`src/rtl/pwr_ctrl_pkg.sv`:
```
// Shared definitions for the clock-gate power-enable controller.
package pwr_ctrl_pkg;

   // Controller state encoding
   typedef enum logic [1:0] {
      ST_ACTIVE = 2'd0,
      ST_DRAIN  = 2'd1,
      ST_GATED  = 2'd2,
      ST_WAKE   = 2'd3
   } pwr_state_e;

   // Bits needed to hold values 0..max_val (never less than 1)
   function automatic int unsigned cnt_width(input int unsigned max_val);
      int unsigned w;
      w = 1;
      for (int i = 1; i < 32; i++) begin
         if ((64'(1) << i) <= 64'(max_val)) w = i + 1;
      end
      return w;
   endfunction

endpackage

```
`src/rtl/pwr_en_ctrl_if.sv`:
```
// Domain / clock-gate signals of the power-enable controller.
interface pwr_en_ctrl_if #(
   parameter int unsigned CNT_W = 32
);
   logic             activity;
   logic             wake_req;
   logic             quiesce_ack;
   logic             dbg_force_on;
   logic             quiesce_req;
   logic             pwr_en;
   logic             gating_override;
   logic             domain_ready;
   logic [CNT_W-1:0] gated_cycles;

   // Controller side
   modport master (
      input  activity, wake_req, quiesce_ack, dbg_force_on,
      output quiesce_req, pwr_en, gating_override, domain_ready, gated_cycles
   );

   // Domain / environment side
   modport slave (
      output activity, wake_req, quiesce_ack, dbg_force_on,
      input  quiesce_req, pwr_en, gating_override, domain_ready, gated_cycles
   );
endinterface

```
`src/rtl/sat_counter.sv`:
```
// Up-counter with synchronous clear that sticks at MAX instead of wrapping.
module sat_counter #(
   parameter int unsigned W   = 5,
   parameter int unsigned MAX = 16
) (
   input  logic         clk,
   input  logic         reset,
   input  logic         clr_i,
   input  logic         inc_i,
   output logic [W-1:0] cnt_o
);

   logic [W-1:0] cnt_q;

   // Clear wins over increment; hold once MAX is reached
   always_ff @(posedge clk or posedge reset) begin
      if (reset) begin
         cnt_q <= '0;
      end else if (clr_i) begin
         cnt_q <= '0;
      end else if (inc_i && (cnt_q != W'(MAX))) begin
         cnt_q <= cnt_q + W'(1);
      end
   end

   assign cnt_o = cnt_q;

endmodule

```
`src/rtl/pwr_en_ctrl.sv`:
```
// Idle-driven clock-gate controller: idle detect, quiesce handshake, gate, timed wake.
module pwr_en_ctrl
   import pwr_ctrl_pkg::*;
#(
   parameter int unsigned IDLE_CYCLES = 16,
   parameter int unsigned WAKE_CYCLES = 4,
   parameter int unsigned CNT_W       = 32
) (
   input  logic          clk,
   input  logic          reset,
   pwr_en_ctrl_if.master bus
);

   localparam int unsigned IDLE_W = cnt_width(IDLE_CYCLES);
   localparam int unsigned WAKE_W = cnt_width(WAKE_CYCLES);

   pwr_state_e       state_q;
   logic [IDLE_W-1:0] idle_cnt;
   logic [WAKE_W-1:0] wake_cnt_q;
   logic [CNT_W-1:0]  gated_cycles_q;
   logic              pwr_en_q;
   logic              gating_override_q;
   logic              domain_ready_q;
   logic              quiesce_req_q;

   logic wake_any;
   logic drain_abort;
   logic wake_done;
   logic go_drain;
   logic idle_clr;
   logic idle_inc;

   // Decode of transition conditions from the current state and inputs
   assign wake_any    = bus.activity | bus.wake_req | bus.dbg_force_on;
   assign drain_abort = (state_q == ST_DRAIN) && wake_any;
   assign wake_done   = (state_q == ST_WAKE) && (wake_cnt_q == WAKE_W'(WAKE_CYCLES - 1));
   assign go_drain    = (state_q == ST_ACTIVE) && (idle_cnt == IDLE_W'(IDLE_CYCLES)) &&
                        !bus.activity && !bus.wake_req && !bus.dbg_force_on;
   assign idle_inc    = (state_q == ST_ACTIVE) && !bus.activity;
   assign idle_clr    = ((state_q == ST_ACTIVE) && bus.activity) || drain_abort || wake_done;

   sat_counter #(
      .W   (IDLE_W),
      .MAX (IDLE_CYCLES)
   ) u_idle_cnt (
      .clk   (clk),
      .reset (reset),
      .clr_i (idle_clr),
      .inc_i (idle_inc),
      .cnt_o (idle_cnt)
   );

   // FSM with registered outputs; reset forces clocks on
   always_ff @(posedge clk or posedge reset) begin
      if (reset) begin
         state_q           <= ST_ACTIVE;
         pwr_en_q          <= 1'b1;
         gating_override_q <= 1'b1;
         domain_ready_q    <= 1'b1;
         quiesce_req_q     <= 1'b0;
         gated_cycles_q    <= '0;
         wake_cnt_q        <= '0;
      end else begin
         gating_override_q <= bus.dbg_force_on;
         case (state_q)
            ST_ACTIVE: begin
               if (go_drain) begin
                  state_q       <= ST_DRAIN;
                  quiesce_req_q <= 1'b1;
               end
            end
            ST_DRAIN: begin
               if (drain_abort) begin
                  state_q       <= ST_ACTIVE;
                  quiesce_req_q <= 1'b0;
               end else if (bus.quiesce_ack) begin
                  state_q        <= ST_GATED;
                  quiesce_req_q  <= 1'b0;
                  pwr_en_q       <= 1'b0;
                  domain_ready_q <= 1'b0;
               end
            end
            ST_GATED: begin
               gated_cycles_q <= gated_cycles_q + CNT_W'(1);
               if (wake_any) begin
                  state_q    <= ST_WAKE;
                  pwr_en_q   <= 1'b1;
                  wake_cnt_q <= '0;
               end
            end
            ST_WAKE: begin
               if (wake_done) begin
                  state_q        <= ST_ACTIVE;
                  domain_ready_q <= 1'b1;
               end else begin
                  wake_cnt_q <= wake_cnt_q + WAKE_W'(1);
               end
            end
            default: begin
               state_q        <= ST_ACTIVE;
               pwr_en_q       <= 1'b1;
               domain_ready_q <= 1'b1;
               quiesce_req_q  <= 1'b0;
            end
         endcase
      end
   end

   assign bus.quiesce_req     = quiesce_req_q;
   assign bus.pwr_en          = pwr_en_q;
   assign bus.gating_override = gating_override_q;
   assign bus.domain_ready    = domain_ready_q;
   assign bus.gated_cycles    = gated_cycles_q;

endmodule

```
`src/flat_wrapper.sv`:
```
// flat-port wrapper written by rule: the top's interface ports become plain ports
module pwr_en_ctrl_flat import pwr_ctrl_pkg::*;
#(
   parameter int unsigned IDLE_CYCLES = 16,
   parameter int unsigned WAKE_CYCLES = 4,
   parameter int unsigned CNT_W       = 32
)
  (clk, reset, bus_activity, bus_wake_req, bus_quiesce_ack, bus_dbg_force_on, bus_quiesce_req, bus_pwr_en, bus_gating_override, bus_domain_ready, bus_gated_cycles);
  pwr_en_ctrl_if #(.CNT_W(CNT_W)) bus_i ();
  input  logic clk;
  input  logic reset;
  input wire logic [$bits(bus_i.activity)-1:0] bus_activity;
  input wire logic [$bits(bus_i.wake_req)-1:0] bus_wake_req;
  input wire logic [$bits(bus_i.quiesce_ack)-1:0] bus_quiesce_ack;
  input wire logic [$bits(bus_i.dbg_force_on)-1:0] bus_dbg_force_on;
  output wire logic [$bits(bus_i.quiesce_req)-1:0] bus_quiesce_req;
  output wire logic [$bits(bus_i.pwr_en)-1:0] bus_pwr_en;
  output wire logic [$bits(bus_i.gating_override)-1:0] bus_gating_override;
  output wire logic [$bits(bus_i.domain_ready)-1:0] bus_domain_ready;
  output wire logic [$bits(bus_i.gated_cycles)-1:0] bus_gated_cycles;
  assign bus_i.activity = bus_activity;
  assign bus_i.wake_req = bus_wake_req;
  assign bus_i.quiesce_ack = bus_quiesce_ack;
  assign bus_i.dbg_force_on = bus_dbg_force_on;
  assign bus_quiesce_req = bus_i.quiesce_req;
  assign bus_pwr_en = bus_i.pwr_en;
  assign bus_gating_override = bus_i.gating_override;
  assign bus_domain_ready = bus_i.domain_ready;
  assign bus_gated_cycles = bus_i.gated_cycles;
  pwr_en_ctrl #(.IDLE_CYCLES(IDLE_CYCLES), .WAKE_CYCLES(WAKE_CYCLES), .CNT_W(CNT_W)) u_core (.clk(clk), .reset(reset), .bus(bus_i));
endmodule
```
`config.mk`:
```
export PLATFORM = asap7
export DESIGN_NAME = pwr_en_ctrl_flat
export DESIGN_NICKNAME = d
export VERILOG_FILES = /design/src/rtl/pwr_ctrl_pkg.sv /design/src/rtl/pwr_en_ctrl_if.sv /design/src/rtl/sat_counter.sv /design/src/rtl/pwr_en_ctrl.sv /design/src/flat_wrapper.sv
export SDC_FILE = /design/constraint.sdc
export NUM_CORES = 1
export LEC_CHECK = 0
export ABC_AREA = 1
export ABC_CLOCK_PERIOD_IN_PS = 381
export BUFFER_PORTS_ARGS = -buffer_cell BUFx4_ASAP7_75t_R
export CAP_MARGIN = 20
export CORE_MARGIN = 0.75
export CORE_UTILIZATION = 60
export CORNER = TC
export DETAILED_ROUTE_END_ITERATION = 12
export HOLD_SLACK_MARGIN = 15.0
export PLACE_DENSITY = 0.83
export SYNTH_ARGS = -nofsm -noshare
export SYNTH_HDL_FRONTEND = slang
export SYNTH_SLANG_ARGS = --single-unit
```
`constraint.sdc`:
```
# times in ps, capacitances in fF
create_clock -name clk -period 381 [get_ports clk]
set_input_delay 38.1 -clock clk [delete_from_list [all_inputs] [get_ports clk]]
set_output_delay 38.1 -clock clk [all_outputs]
set_load 0.5 [all_outputs]
```
==> results.sh, run 1 <==
export IMPL_status="completed"
export IMPL_cts_hold_fix_buffers=5
export IMPL_syn_cell_area_um2=43.4
export IMPL_slew_viol_final=0
export IMPL_mostFrequentLayoutCells="INVx1 (62), NOR2x1 (55), DFFASRHQNx1 (46), TIEHIx1 (46), NAND2x1 (44)"
export IMPL_grt_pass1_vias=2711
export IMPL_initial_core_util_pct=61.2
export IMPL_grt_overflow_total=0
export IMPL_route_detailed_drc=0
export IMPL_fmax_mhz=3420
export IMPL_fin_util_pct=73.6
export IMPL_path_class="reg -> reg"
export IMPL_grt_max_degree=35
export IMPL_synth_compound_area_share_pct=6.95
export IMPL_nets=424
export IMPL_area_growth_pct=20.2
export IMPL_core_area_um2=71.0
export IMPL_max_slew_margin_rel_pct=68.9
export IMPL_cap_violations=0
export IMPL_yosysWarnings=1
export IMPL_numCtsBuffers=5
export IMPL_synth_seq_area_share_pct=40.2
export IMPL_holdWs_ps=18.6
export IMPL_track_usage_pct=9.39
export IMPL_cts_setup_buffers=0
export IMPL_die_y_um=10.0
export IMPL_worstPathCellList="NOR2x2 -> NAND3x1 -> INVx1 -> NAND2x1 -> NOR2x1 -> XOR2x2"
export IMPL_regToRegSetupSlack_ps=89
export IMPL_final_common_cell="INVx1"
export IMPL_crit_path_end_kind="register"
export IMPL_fin_cells=481
export IMPL_critPathLaunchType="register"
export IMPL_cp_max_fo=12
export IMPL_clkLatencyLatePin_ps=57
export IMPL_drtIter0Drc=17
export IMPL_placementRows=31
export IMPL_netlist_instances=322
export IMPL_drt_wl_total_um=716
export IMPL_place_hpwl_um=589
export IMPL_peakVddDrop_mv=2.17
export IMPL_critical_path_required_ps=423
export IMPL_ant_nets=0
export IMPL_synth_cell_type_count=28
export IMPL_cpPeakStageDelay_ps=92
export IMPL_antenna_cells=0
export IMPL_synth_comb_area_leader="simple AND/OR/NAND/NOR gates"
export IMPL_finalSetupTns_ps=0
export IMPL_dp_cells=468
export IMPL_worst_pin_slew_ps=99.5
export IMPL_finalSetupViolCount=0
export IMPL_cts_resized=0
export IMPL_synth_xor_xnor_area_share_pct=8.16
export IMPL_path_clk_slew_ps=42
export IMPL_period_share_pct=76.7
export IMPL_hold_violations=0
export IMPL_p_per_area_nw_per_um2=7370
export IMPL_die_x_um=10.0
export IMPL_grt_pass1_wl_um=1200
export IMPL_p_leak_nw=37.0
export IMPL_path_buf_inv=1
export IMPL_clockBufferDepth=2
export IMPL_rsz0062_at_grt="no"
export IMPL_port_buffers=41
export IMPL_cts_root_buf="BUFx2"
export IMPL_hold_class="in -> reg"
export IMPL_die_area_um2=100
export IMPL_drt_first_pass_iters=3
export IMPL_drt_wirelength_per_cell_um=1.49
export IMPL_vias=2800
export IMPL_cpMaxStageDelayCell="DFFASRHQNx1"
export IMPL_yosys_area_share_adder_pct=0
export IMPL_power_total_w=0.000385
export IMPL_crit_family="simple AND/OR/NAND/NOR gates"
export IMPL_clkSinkCount=46
export IMPL_postSynthAreaPerCell_um2=0.135
export IMPL_clock_skew_ps=5.53
export IMPL_ios=42
export IMPL_drive_gt1_share_pct=27.0
export IMPL_arrival_ps=334
export IMPL_cts_tree="done"
export IMPL_htreeDepth=2
export IMPL_min_period_ps=292
export IMPL_place_congestion=0.545
export IMPL_synth_seq_cells=46
export IMPL_synth_simple_gate_area_share_pct=36.9
export IMPL_viasPerCell=5.82
## tightest hold or removal path, cell delays in order
cell	delay, ps
BUFx2	15
BUFx4	26
BUFx2	19
## report_power, final
group	leakage [nW]	switching, W	total, W	internal, W
logic	29.1	0.0000840	0.000157	0.0000732
clock network	0.989	0.0000469	0.0000814	0.0000345
registers	6.88	0.0000234	0.000146	0.000123
## worst paths after layout
kind / from / end / cells past startpoint
max in group asynchronous: reset / u_core.bus.gated_cycles[5]$_DFFE_PP0P_ / 5
worst max register to register: u_core.state_q[1]$_DFFE_PP0P_ / u_core.bus.gated_cycles[22]$_DFFE_PP0P_ / 6
min in group asynchronous: reset / u_core.bus.gated_cycles[31]$_DFFE_PP0P_ / 4
worst max-delay path: u_core.state_q[1]$_DFFE_PP0P_ / u_core.bus.gated_cycles[22]$_DFFE_PP0P_ / 6
worst min-delay path: bus_dbg_force_on / u_core.bus.gating_override$_DFF_PP1_ / 3
worst min register to register: u_core.bus.quiesce_req$_DFFE_PP0P_ / u_core.bus.quiesce_req$_DFFE_PP0P_ / 1
## final cells by class
| type | count | area (um2) |
|---|---|---|
| multi-input combinational | 207 | 22.6 |
| fill | 390 | 18.8 |
| sequential | 46 | 17.4 |
| timing repair buffer | 47 | 4.64 |
| inverter | 65 | 2.89 |
| tie | 46 | 2.01 |
| tap | 62 | 1.81 |
| clock buffer | 7 | 0.744 |
| clock inverter | 1 | 0.0875 |
## cell families after synthesis
| family | after synthesis |
|---|---|
| AND/OR/NAND/NOR | 158 |
| buffers and inverters | 68 |
| flip-flops | 46 |
| AO/OA/AOI/OAI | 27 |
| XOR/XNOR | 22 |
| other | 1 |
## stage by stage
stage / area (um2) / worst slack [ps]
global route: 52.2 / 75.3
finish: 52.2 / 88.7
floorplan: 45.4 / 129
global placement: 51.0 / 101
detailed placement: 51.0 / 96.0
CTS: 52.2 / 88.2
## state kept, by name, summed over array words and instances (netlist names)
signal,flops
u_core.bus.gated_cycles,32
u_core.bus.domain_ready,1
u_core.u_idle_cnt.cnt_o,5
u_core.bus.pwr_en,1
u_core.state_q,2
u_core.bus.quiesce_req,1
u_core.wake_cnt_q,3
u_core.bus.gating_override,1
## per-layer routing
| metal | global-route usage (%) | up-vias | wire, um |
|---|---|---|---|
| M2 | 20.6 | 1505 | 256 |
| M3 | 20.0 | 160 | 372 |
| M1 | - | 1104 | - |
| M6 | 0 | 0 | 0 |
| M5 | 2.40 | 0 | 23 |
| M7 | 0 | - | 0 |
| M4 | 2.51 | 31 | 64 |
## synthesized netlist by cell type
cell type | count | area [um2]
AND2x2 | 16 | 1.40
AND3x1 | 7 | 0.612
AND4x1 | 4 | 0.408
AO21x1 | 6 | 0.525
AOI211x1 | 1 | 0.175
AOI21x1 | 10 | 1.17
AOI22x1 | 1 | 0.146
BUFx12f | 1 | 0.262
BUFx2 | 1 | 0.0729
BUFx6f | 1 | 0.146
DFFASRHQNx1 | 46 | 17.4
INVx1 | 63 | 2.76
INVx2 | 2 | 0.117
NAND2x1 | 44 | 3.85
NAND2x2 | 5 | 0.729
NAND3x1 | 10 | 1.60
NAND3x2 | 1 | 0.292
NOR2x1 | 55 | 4.81
NOR2x2 | 7 | 1.02
NOR3x1 | 7 | 1.12
OA211x2 | 1 | 0.117
OA21x2 | 3 | 0.306
OAI21x1 | 5 | 0.583
OR2x2 | 1 | 0.0875
OR3x1 | 1 | 0.0875
TIEHIx1 | 1 | 0.0437
XOR2x1 | 1 | 0.175
XOR2x2 | 21 | 3.37
No activity file was read; power rests on OpenSTA's default activity.
==> run 2: changes to the inputs <==
ABC_CLOCK_PERIOD_IN_PS = 280   (was 381)
CORE_UTILIZATION = 59   (was 60)
PLACE_DENSITY = 0.82   (was 0.83)
clock period = 280 ps   (was 381 ps; I/O delays follow)
==> results.sh, run 2 (synthesis results as in run 1) <==
export IMPL_status="completed"
export IMPL_grt_pass1_vias=2690
export IMPL_path_class="reg -> reg"
export IMPL_core_area_um2=71.4
export IMPL_final_cell_area_um2=52.5
export IMPL_ff_latch_area_um2=17.4
export IMPL_clockBufferDepth=2
export IMPL_worst_pin_slew_ps=118
export IMPL_m3_length_um=351
export IMPL_cts_tree="done"
export IMPL_place_congestion=0.569
export IMPL_antenna_cells=0
export IMPL_drt_wl_total_um=714
export IMPL_track_usage_pct=9.47
export IMPL_rsz0062_at_grt="no"
export IMPL_ant_nets=0
export IMPL_clock_skew_ps=6.47
export IMPL_critPathLaunchType="register"
export IMPL_grt_pass1_wl_um=1220
export IMPL_initial_core_util_pct=60.8
export IMPL_top_layer="M5"
export IMPL_min_period_ps=269
export IMPL_reg2regPathDepth=7
export IMPL_die_area_um2=102
export IMPL_nets=429
export IMPL_place_ws_ps=13.9
export IMPL_period_share_pct=96.1
export IMPL_multi_input_area_um2=22.6
export IMPL_dpl_cell_area_um2=51.4
export IMPL_viasPerCell=5.70
export IMPL_htreeDepth=2
export IMPL_hold_class="in -> reg"
export IMPL_clkSinkCount=46
export IMPL_nFillCells=395
export IMPL_crit_end="u_core.bus.gated_cycles[16]$_DFFE_PP0P_"
export IMPL_dp_cells=472
export IMPL_cp_max_fo=6
export IMPL_p_per_area_nw_per_um2=9990
export IMPL_critPathLaunch="u_core.bus.gated_cycles[2]$_DFFE_PP0P_"
export IMPL_grt_max_degree=25
export IMPL_area_growth_pct=21.0
export IMPL_layout_setup_ws_ps=11.0
export IMPL_vias=2769
export IMPL_largest_reg_flops=32
export IMPL_place_hpwl_um=588
export IMPL_regToRegSetupSlack_ps=11
export IMPL_numCtsBuffers=5
export IMPL_finalSetupTns_ps=0
export IMPL_cpMaxStageDelayCell="DFFASRHQNx1"
export IMPL_clkLatencyLatePin_ps=58
export IMPL_wl_m4_um=52
export IMPL_drt_first_pass_iters=3
export IMPL_fin_cells=486
export IMPL_cap_violations=0
export IMPL_critical_path_required_ps=318
export IMPL_path_clk_slew_ps=43
export IMPL_die_y_um=10.1
export IMPL_mostFrequentLayoutCells="INVx1 (62), NOR2x1 (55), DFFASRHQNx1 (46), TIEHIx1 (46), NAND2x1 (44)"
export IMPL_cpPeakStageDelay_ps=83
export IMPL_ios=42
export IMPL_arrival_ps=307
export IMPL_max_slew_margin_rel_pct=63.3
export IMPL_worstPathCellList="NOR2x2 -> NAND2x2 -> NOR2x2 -> NAND2x2 -> NOR2x2 -> NAND2x2 -> XOR2x1"
export IMPL_p_leak_nw=37.5
export IMPL_grt_overflow_total=0
export IMPL_crit_path_end_kind="register"
export IMPL_drive_gt1_share_pct=27.8
export IMPL_drt_m2_wl_um=287
export IMPL_fmax_mhz=3720
export IMPL_power_total_w=0.000525
export IMPL_finalSetupViolCount=0
export IMPL_cts_setup_buffers=0
export IMPL_peakVddDrop_mv=2.89
export IMPL_final_common_cell="INVx1"
export IMPL_die_x_um=10.1
export IMPL_drtIter0Drc=63
export IMPL_route_detailed_drc=0
export IMPL_slew_viol_final=0
export IMPL_drt_wirelength_per_cell_um=1.47
export IMPL_timing_rr_start="u_core.bus.gated_cycles[2]$_DFFE_PP0P_"
export IMPL_cts_root_buf="BUFx2"
export IMPL_placementRows=31
export IMPL_hold_violations=0
export IMPL_port_buffers=41
export IMPL_r2r_end="u_core.bus.gated_cycles[16]$_DFFE_PP0P_"
## run 2: layer usage
| layer | track usage (%) | vias up |
|---|---|---|
| M7 | 0 | - |
| M6 | 0 | 0 |
| M5 | 2.75 | 0 |
| M4 | 2.60 | 29 |
| M3 | 18.0 | 121 |
| M2 | 23.1 | 1506 |
| M1 | - | 1113 |
## run 2: through the flow
step	util, %	hold slack, ps
2_1_floorplan	-	17.6
3_3_place_gp	71.9	42.8
3_5_place_dp	71.9	42.9
4_1_cts	73.6	16.5
5_1_grt	73.6	15.1
6_report	73.6	18.7
## run 2: power by group
group / internal (W) / switching (W)
combinational: 0.000106 / 0.000119
clock: 0.0000374 / 0.0000670
sequential: 0.000167 / 0.0000281
total: 0.000310 / 0.000215
## run 2: layout make-up
| cell class | count | share of cell area [%] |
|---|---|---|
| tie cells | 46 | 3.83 |
| clock buffers | 6 | 1.08 |
| multi-input cells | 207 | 43.0 |
| repair buffers | 52 | 9.63 |
| flip-flops and latches | 46 | 33.2 |
| clock inverters | 2 | 0.361 |
| well taps | 62 | 3.44 |
| inverters | 65 | 5.49 |
## run 2: critical path: cells and delay by family, from the launching register on
family,cells,cell delay (ps)
AND/OR/NAND/NOR,6,142
flip-flops,1,83
XOR/XNOR,1,22
## run 2: worst min path at each step
stage                startpoint                                      to  slack (ps)  cells after the start
5_1_grt         bus_quiesce_ack      u_core.bus.quiesce_req$_DFFE_PP0P_          15                      4
6_report        bus_quiesce_ack      u_core.bus.quiesce_req$_DFFE_PP0P_          19                      4
2_1_floorplan  bus_dbg_force_on    u_core.bus.gating_override$_DFF_PP1_          18                      0
4_1_cts            bus_activity  u_core.u_idle_cnt.cnt_o[1]$_DFFE_PP0P_          17                      4
3_5_place_dp   bus_dbg_force_on    u_core.bus.gating_override$_DFF_PP1_          43                      1
3_3_place_gp   bus_dbg_force_on    u_core.bus.gating_override$_DFF_PP1_          43                      1
## run 2: repair_timing
item / 4_1_cts / 5_1_grt
gates resized for setup: 0 / 0
hold buffers: 6 / 0
hold endpoints to repair: 26 / 0
==> run 3: changes to the inputs <==
CORE_ASPECT_RATIO = 0.7   (was unset)
==> results.sh, run 3 (synthesis results as in run 1) <==
export IMPL_die_x_um=11.8
export IMPL_cts_tree="done"
export IMPL_grt_overflow_total=0
export IMPL_placementRows=26
export IMPL_port_buffers=41
export IMPL_drive_gt1_share_pct=28.3
export IMPL_pwr_share_clk_pct=20.4
export IMPL_min_period_ps=268
export IMPL_timing_rr_start="u_core.state_q[0]$_DFFE_PP0P_"
export IMPL_drt_wirelength_per_cell_um=1.59
export IMPL_grt_pass1_vias=2765
export IMPL_ff_latch_area_um2=17.4
export IMPL_drt_first_pass_iters=3
export IMPL_area_growth_pct=21.1
export IMPL_worstPathCellList="INVx2 -> NOR2x2 -> BUFx3 -> NAND3x2 -> NOR2x2 -> NAND2x2 -> NOR3x1 -> NOR2x1"
export IMPL_hold_violations=0
export IMPL_viasPerCell=5.99
export IMPL_critPathLaunchType="register"
export IMPL_status="completed"
export IMPL_die_y_um=8.68
export IMPL_largest_reg_flops=32
export IMPL_multi_input_area_um2=22.6
export IMPL_clock_skew_ps=5.95
export IMPL_crit_top_cell="NOR2x2"
export IMPL_cpMaxStageDelayCell="DFFASRHQNx1"
export IMPL_critical_path_required_ps=319
export IMPL_finalSetupTns_ps=0
export IMPL_nFillCells=374
export IMPL_power_switching_w=0.000210
export IMPL_antenna_cells=0
export IMPL_p_per_area_nw_per_um2=10100
export IMPL_cts_root_buf="BUFx2"
export IMPL_mostFrequentLayoutCells="INVx1 (62), NOR2x1 (55), DFFASRHQNx1 (46), TIEHIx1 (46), NAND2x1 (44)"
export IMPL_swShare_pct=39.3
export IMPL_ios=42
export IMPL_initial_core_util_pct=60.6
export IMPL_path_class="reg -> reg"
export IMPL_p_seq_share_pct=36.3
export IMPL_grt_pass1_wl_um=1270
export IMPL_die_area_um2=102
export IMPL_drtIter0Drc=30
export IMPL_hold_end="u_core.bus.quiesce_req$_DFFE_PP0P_"
export IMPL_pwr_share_comb_pct=43.3
export IMPL_slew_viol_final=0
export IMPL_nets=432
export IMPL_path_clk_slew_ps=42
export IMPL_numCtsBuffers=5
export IMPL_regToRegSetupSlack_ps=12
export IMPL_max_slew_margin_rel_pct=67.6
export IMPL_ant_nets=0
export IMPL_hold_start="bus_quiesce_ack"
export IMPL_grt_max_degree=26
export IMPL_htreeDepth=2
export IMPL_cap_violations=0
export IMPL_crit_path_end_kind="register"
export IMPL_final_common_cell="INVx1"
export IMPL_clkSinkCount=46
export IMPL_worst_pin_slew_ps=104
export IMPL_place_ws_ps=17.1
export IMPL_p_leak_nw=38.1
export IMPL_drt_wl_total_um=764
export IMPL_clockBufferDepth=2
export IMPL_period_share_pct=95.8
export IMPL_fmax_mhz=3730
export IMPL_cpPeakStageDelay_ps=73
export IMPL_hold_path_depth=4
export IMPL_rsz0062_at_grt="no"
export IMPL_arrival_ps=307
export IMPL_finalSetupViolCount=0
export IMPL_layout_setup_ws_ps=11.6
export IMPL_r2r_end="u_core.bus.gated_cycles[24]$_DFFE_PP0P_"
export IMPL_place_hpwl_um=629
export IMPL_reg2regPathDepth=8
export IMPL_route_detailed_drc=0
export IMPL_vias=2869
export IMPL_clkLatencyLatePin_ps=56
export IMPL_place_congestion=0.566
export IMPL_cp_max_fo=9
export IMPL_track_usage_pct=9.66
export IMPL_core_area_um2=71.6
export IMPL_cts_resized=0
export IMPL_power_internal_w=0.000324
export IMPL_hold_class="in -> reg"
export IMPL_peakVddDrop_mv=5.35
export IMPL_holdWs_ps=19.9
[run 3: routing by layer]
layer  global-route usage, %  vias to the layer above  routed length [um]
M1                         -                     1119                   -
M2                      25.8                     1545                 333
M3                      17.3                      180                 332
M4                      2.69                       25                  81
M5                      1.81                        0                  16
M6                         0                        0                   0
M7                         0                        -                   0
[run 3: how the worst max path moves through the flow]
stage | from | endpoint | slack, ps | cells after the start
2_1_floorplan | u_core.bus.gated_cycles[2]$_DFFE_PP0P_ | u_core.bus.gated_cycles[16]$_DFFE_PP0P_ | 28 | 7
4_1_cts | u_core.state_q[0]$_DFFE_PP0P_ | u_core.bus.gated_cycles[24]$_DFFE_PP0P_ | 12 | 8
3_3_place_gp | u_core.bus.gated_cycles[4]$_DFFE_PP0P_ | u_core.bus.gated_cycles[16]$_DFFE_PP0P_ | 19 | 7
3_5_place_dp | u_core.state_q[0]$_DFFE_PP0P_ | u_core.bus.gated_cycles[24]$_DFFE_PP0P_ | 17 | 8
5_1_grt | u_core.state_q[0]$_DFFE_PP0P_ | u_core.bus.gated_cycles[24]$_DFFE_PP0P_ | 1 | 8
6_report | u_core.state_q[0]$_DFFE_PP0P_ | u_core.bus.gated_cycles[24]$_DFFE_PP0P_ | 12 | 8
[run 3: critical path: cells and delay by family, from the launching register on]
| family | cells | cell delay [ps] |
|---|---|---|
| buffers and inverters | 2 | 56 |
| and+or+nand+nor | 6 | 119 |
| DFF | 1 | 73 |
[run 3: cell type report]
class | count | share of cell area, %
Clock buffer | 8 | 1.55
Tap cell | 52 | 2.88
Sequential cell | 46 | 33.2
Inverter | 65 | 5.49
Tie cell | 46 | 3.83
Timing Repair Buffer | 55 | 10.1
Multi-Input combinational cell | 207 | 43.0
[run 3: stage by stage]
step           instance area [um2]  total power, W  utilization [%]  cells
2_1_floorplan                 45.4        0.000380                -    367
6_report                      52.6        0.000534             73.4    479
3_3_place_gp                  51.3        0.000424             71.6    465
5_1_grt                       52.6        0.000555             73.4    479
3_5_place_dp                  51.3        0.000429             71.6    465
4_1_cts                       52.6        0.000536             73.4    479
[run 3: repair_timing]
item	4_1_cts	5_1_grt
endpoints found under the hold margin	23	0
hold buffers	6	0
setup buffers	0	0
setup endpoints to repair	0	0
[run 3: power groups by stage]
stage / logic [W] / registers (W) / clock network [W]
6_report: 0.000231 / 0.000194 / 0.000109
5_1_grt: 0.000245 / 0.000196 / 0.000114
4_1_cts: 0.000232 / 0.000194 / 0.000110
3_5_place_dp: 0.000230 / 0.000199 / 0
3_3_place_gp: 0.000226 / 0.000198 / 0
2_1_floorplan: 0.000182 / 0.000198 / 0
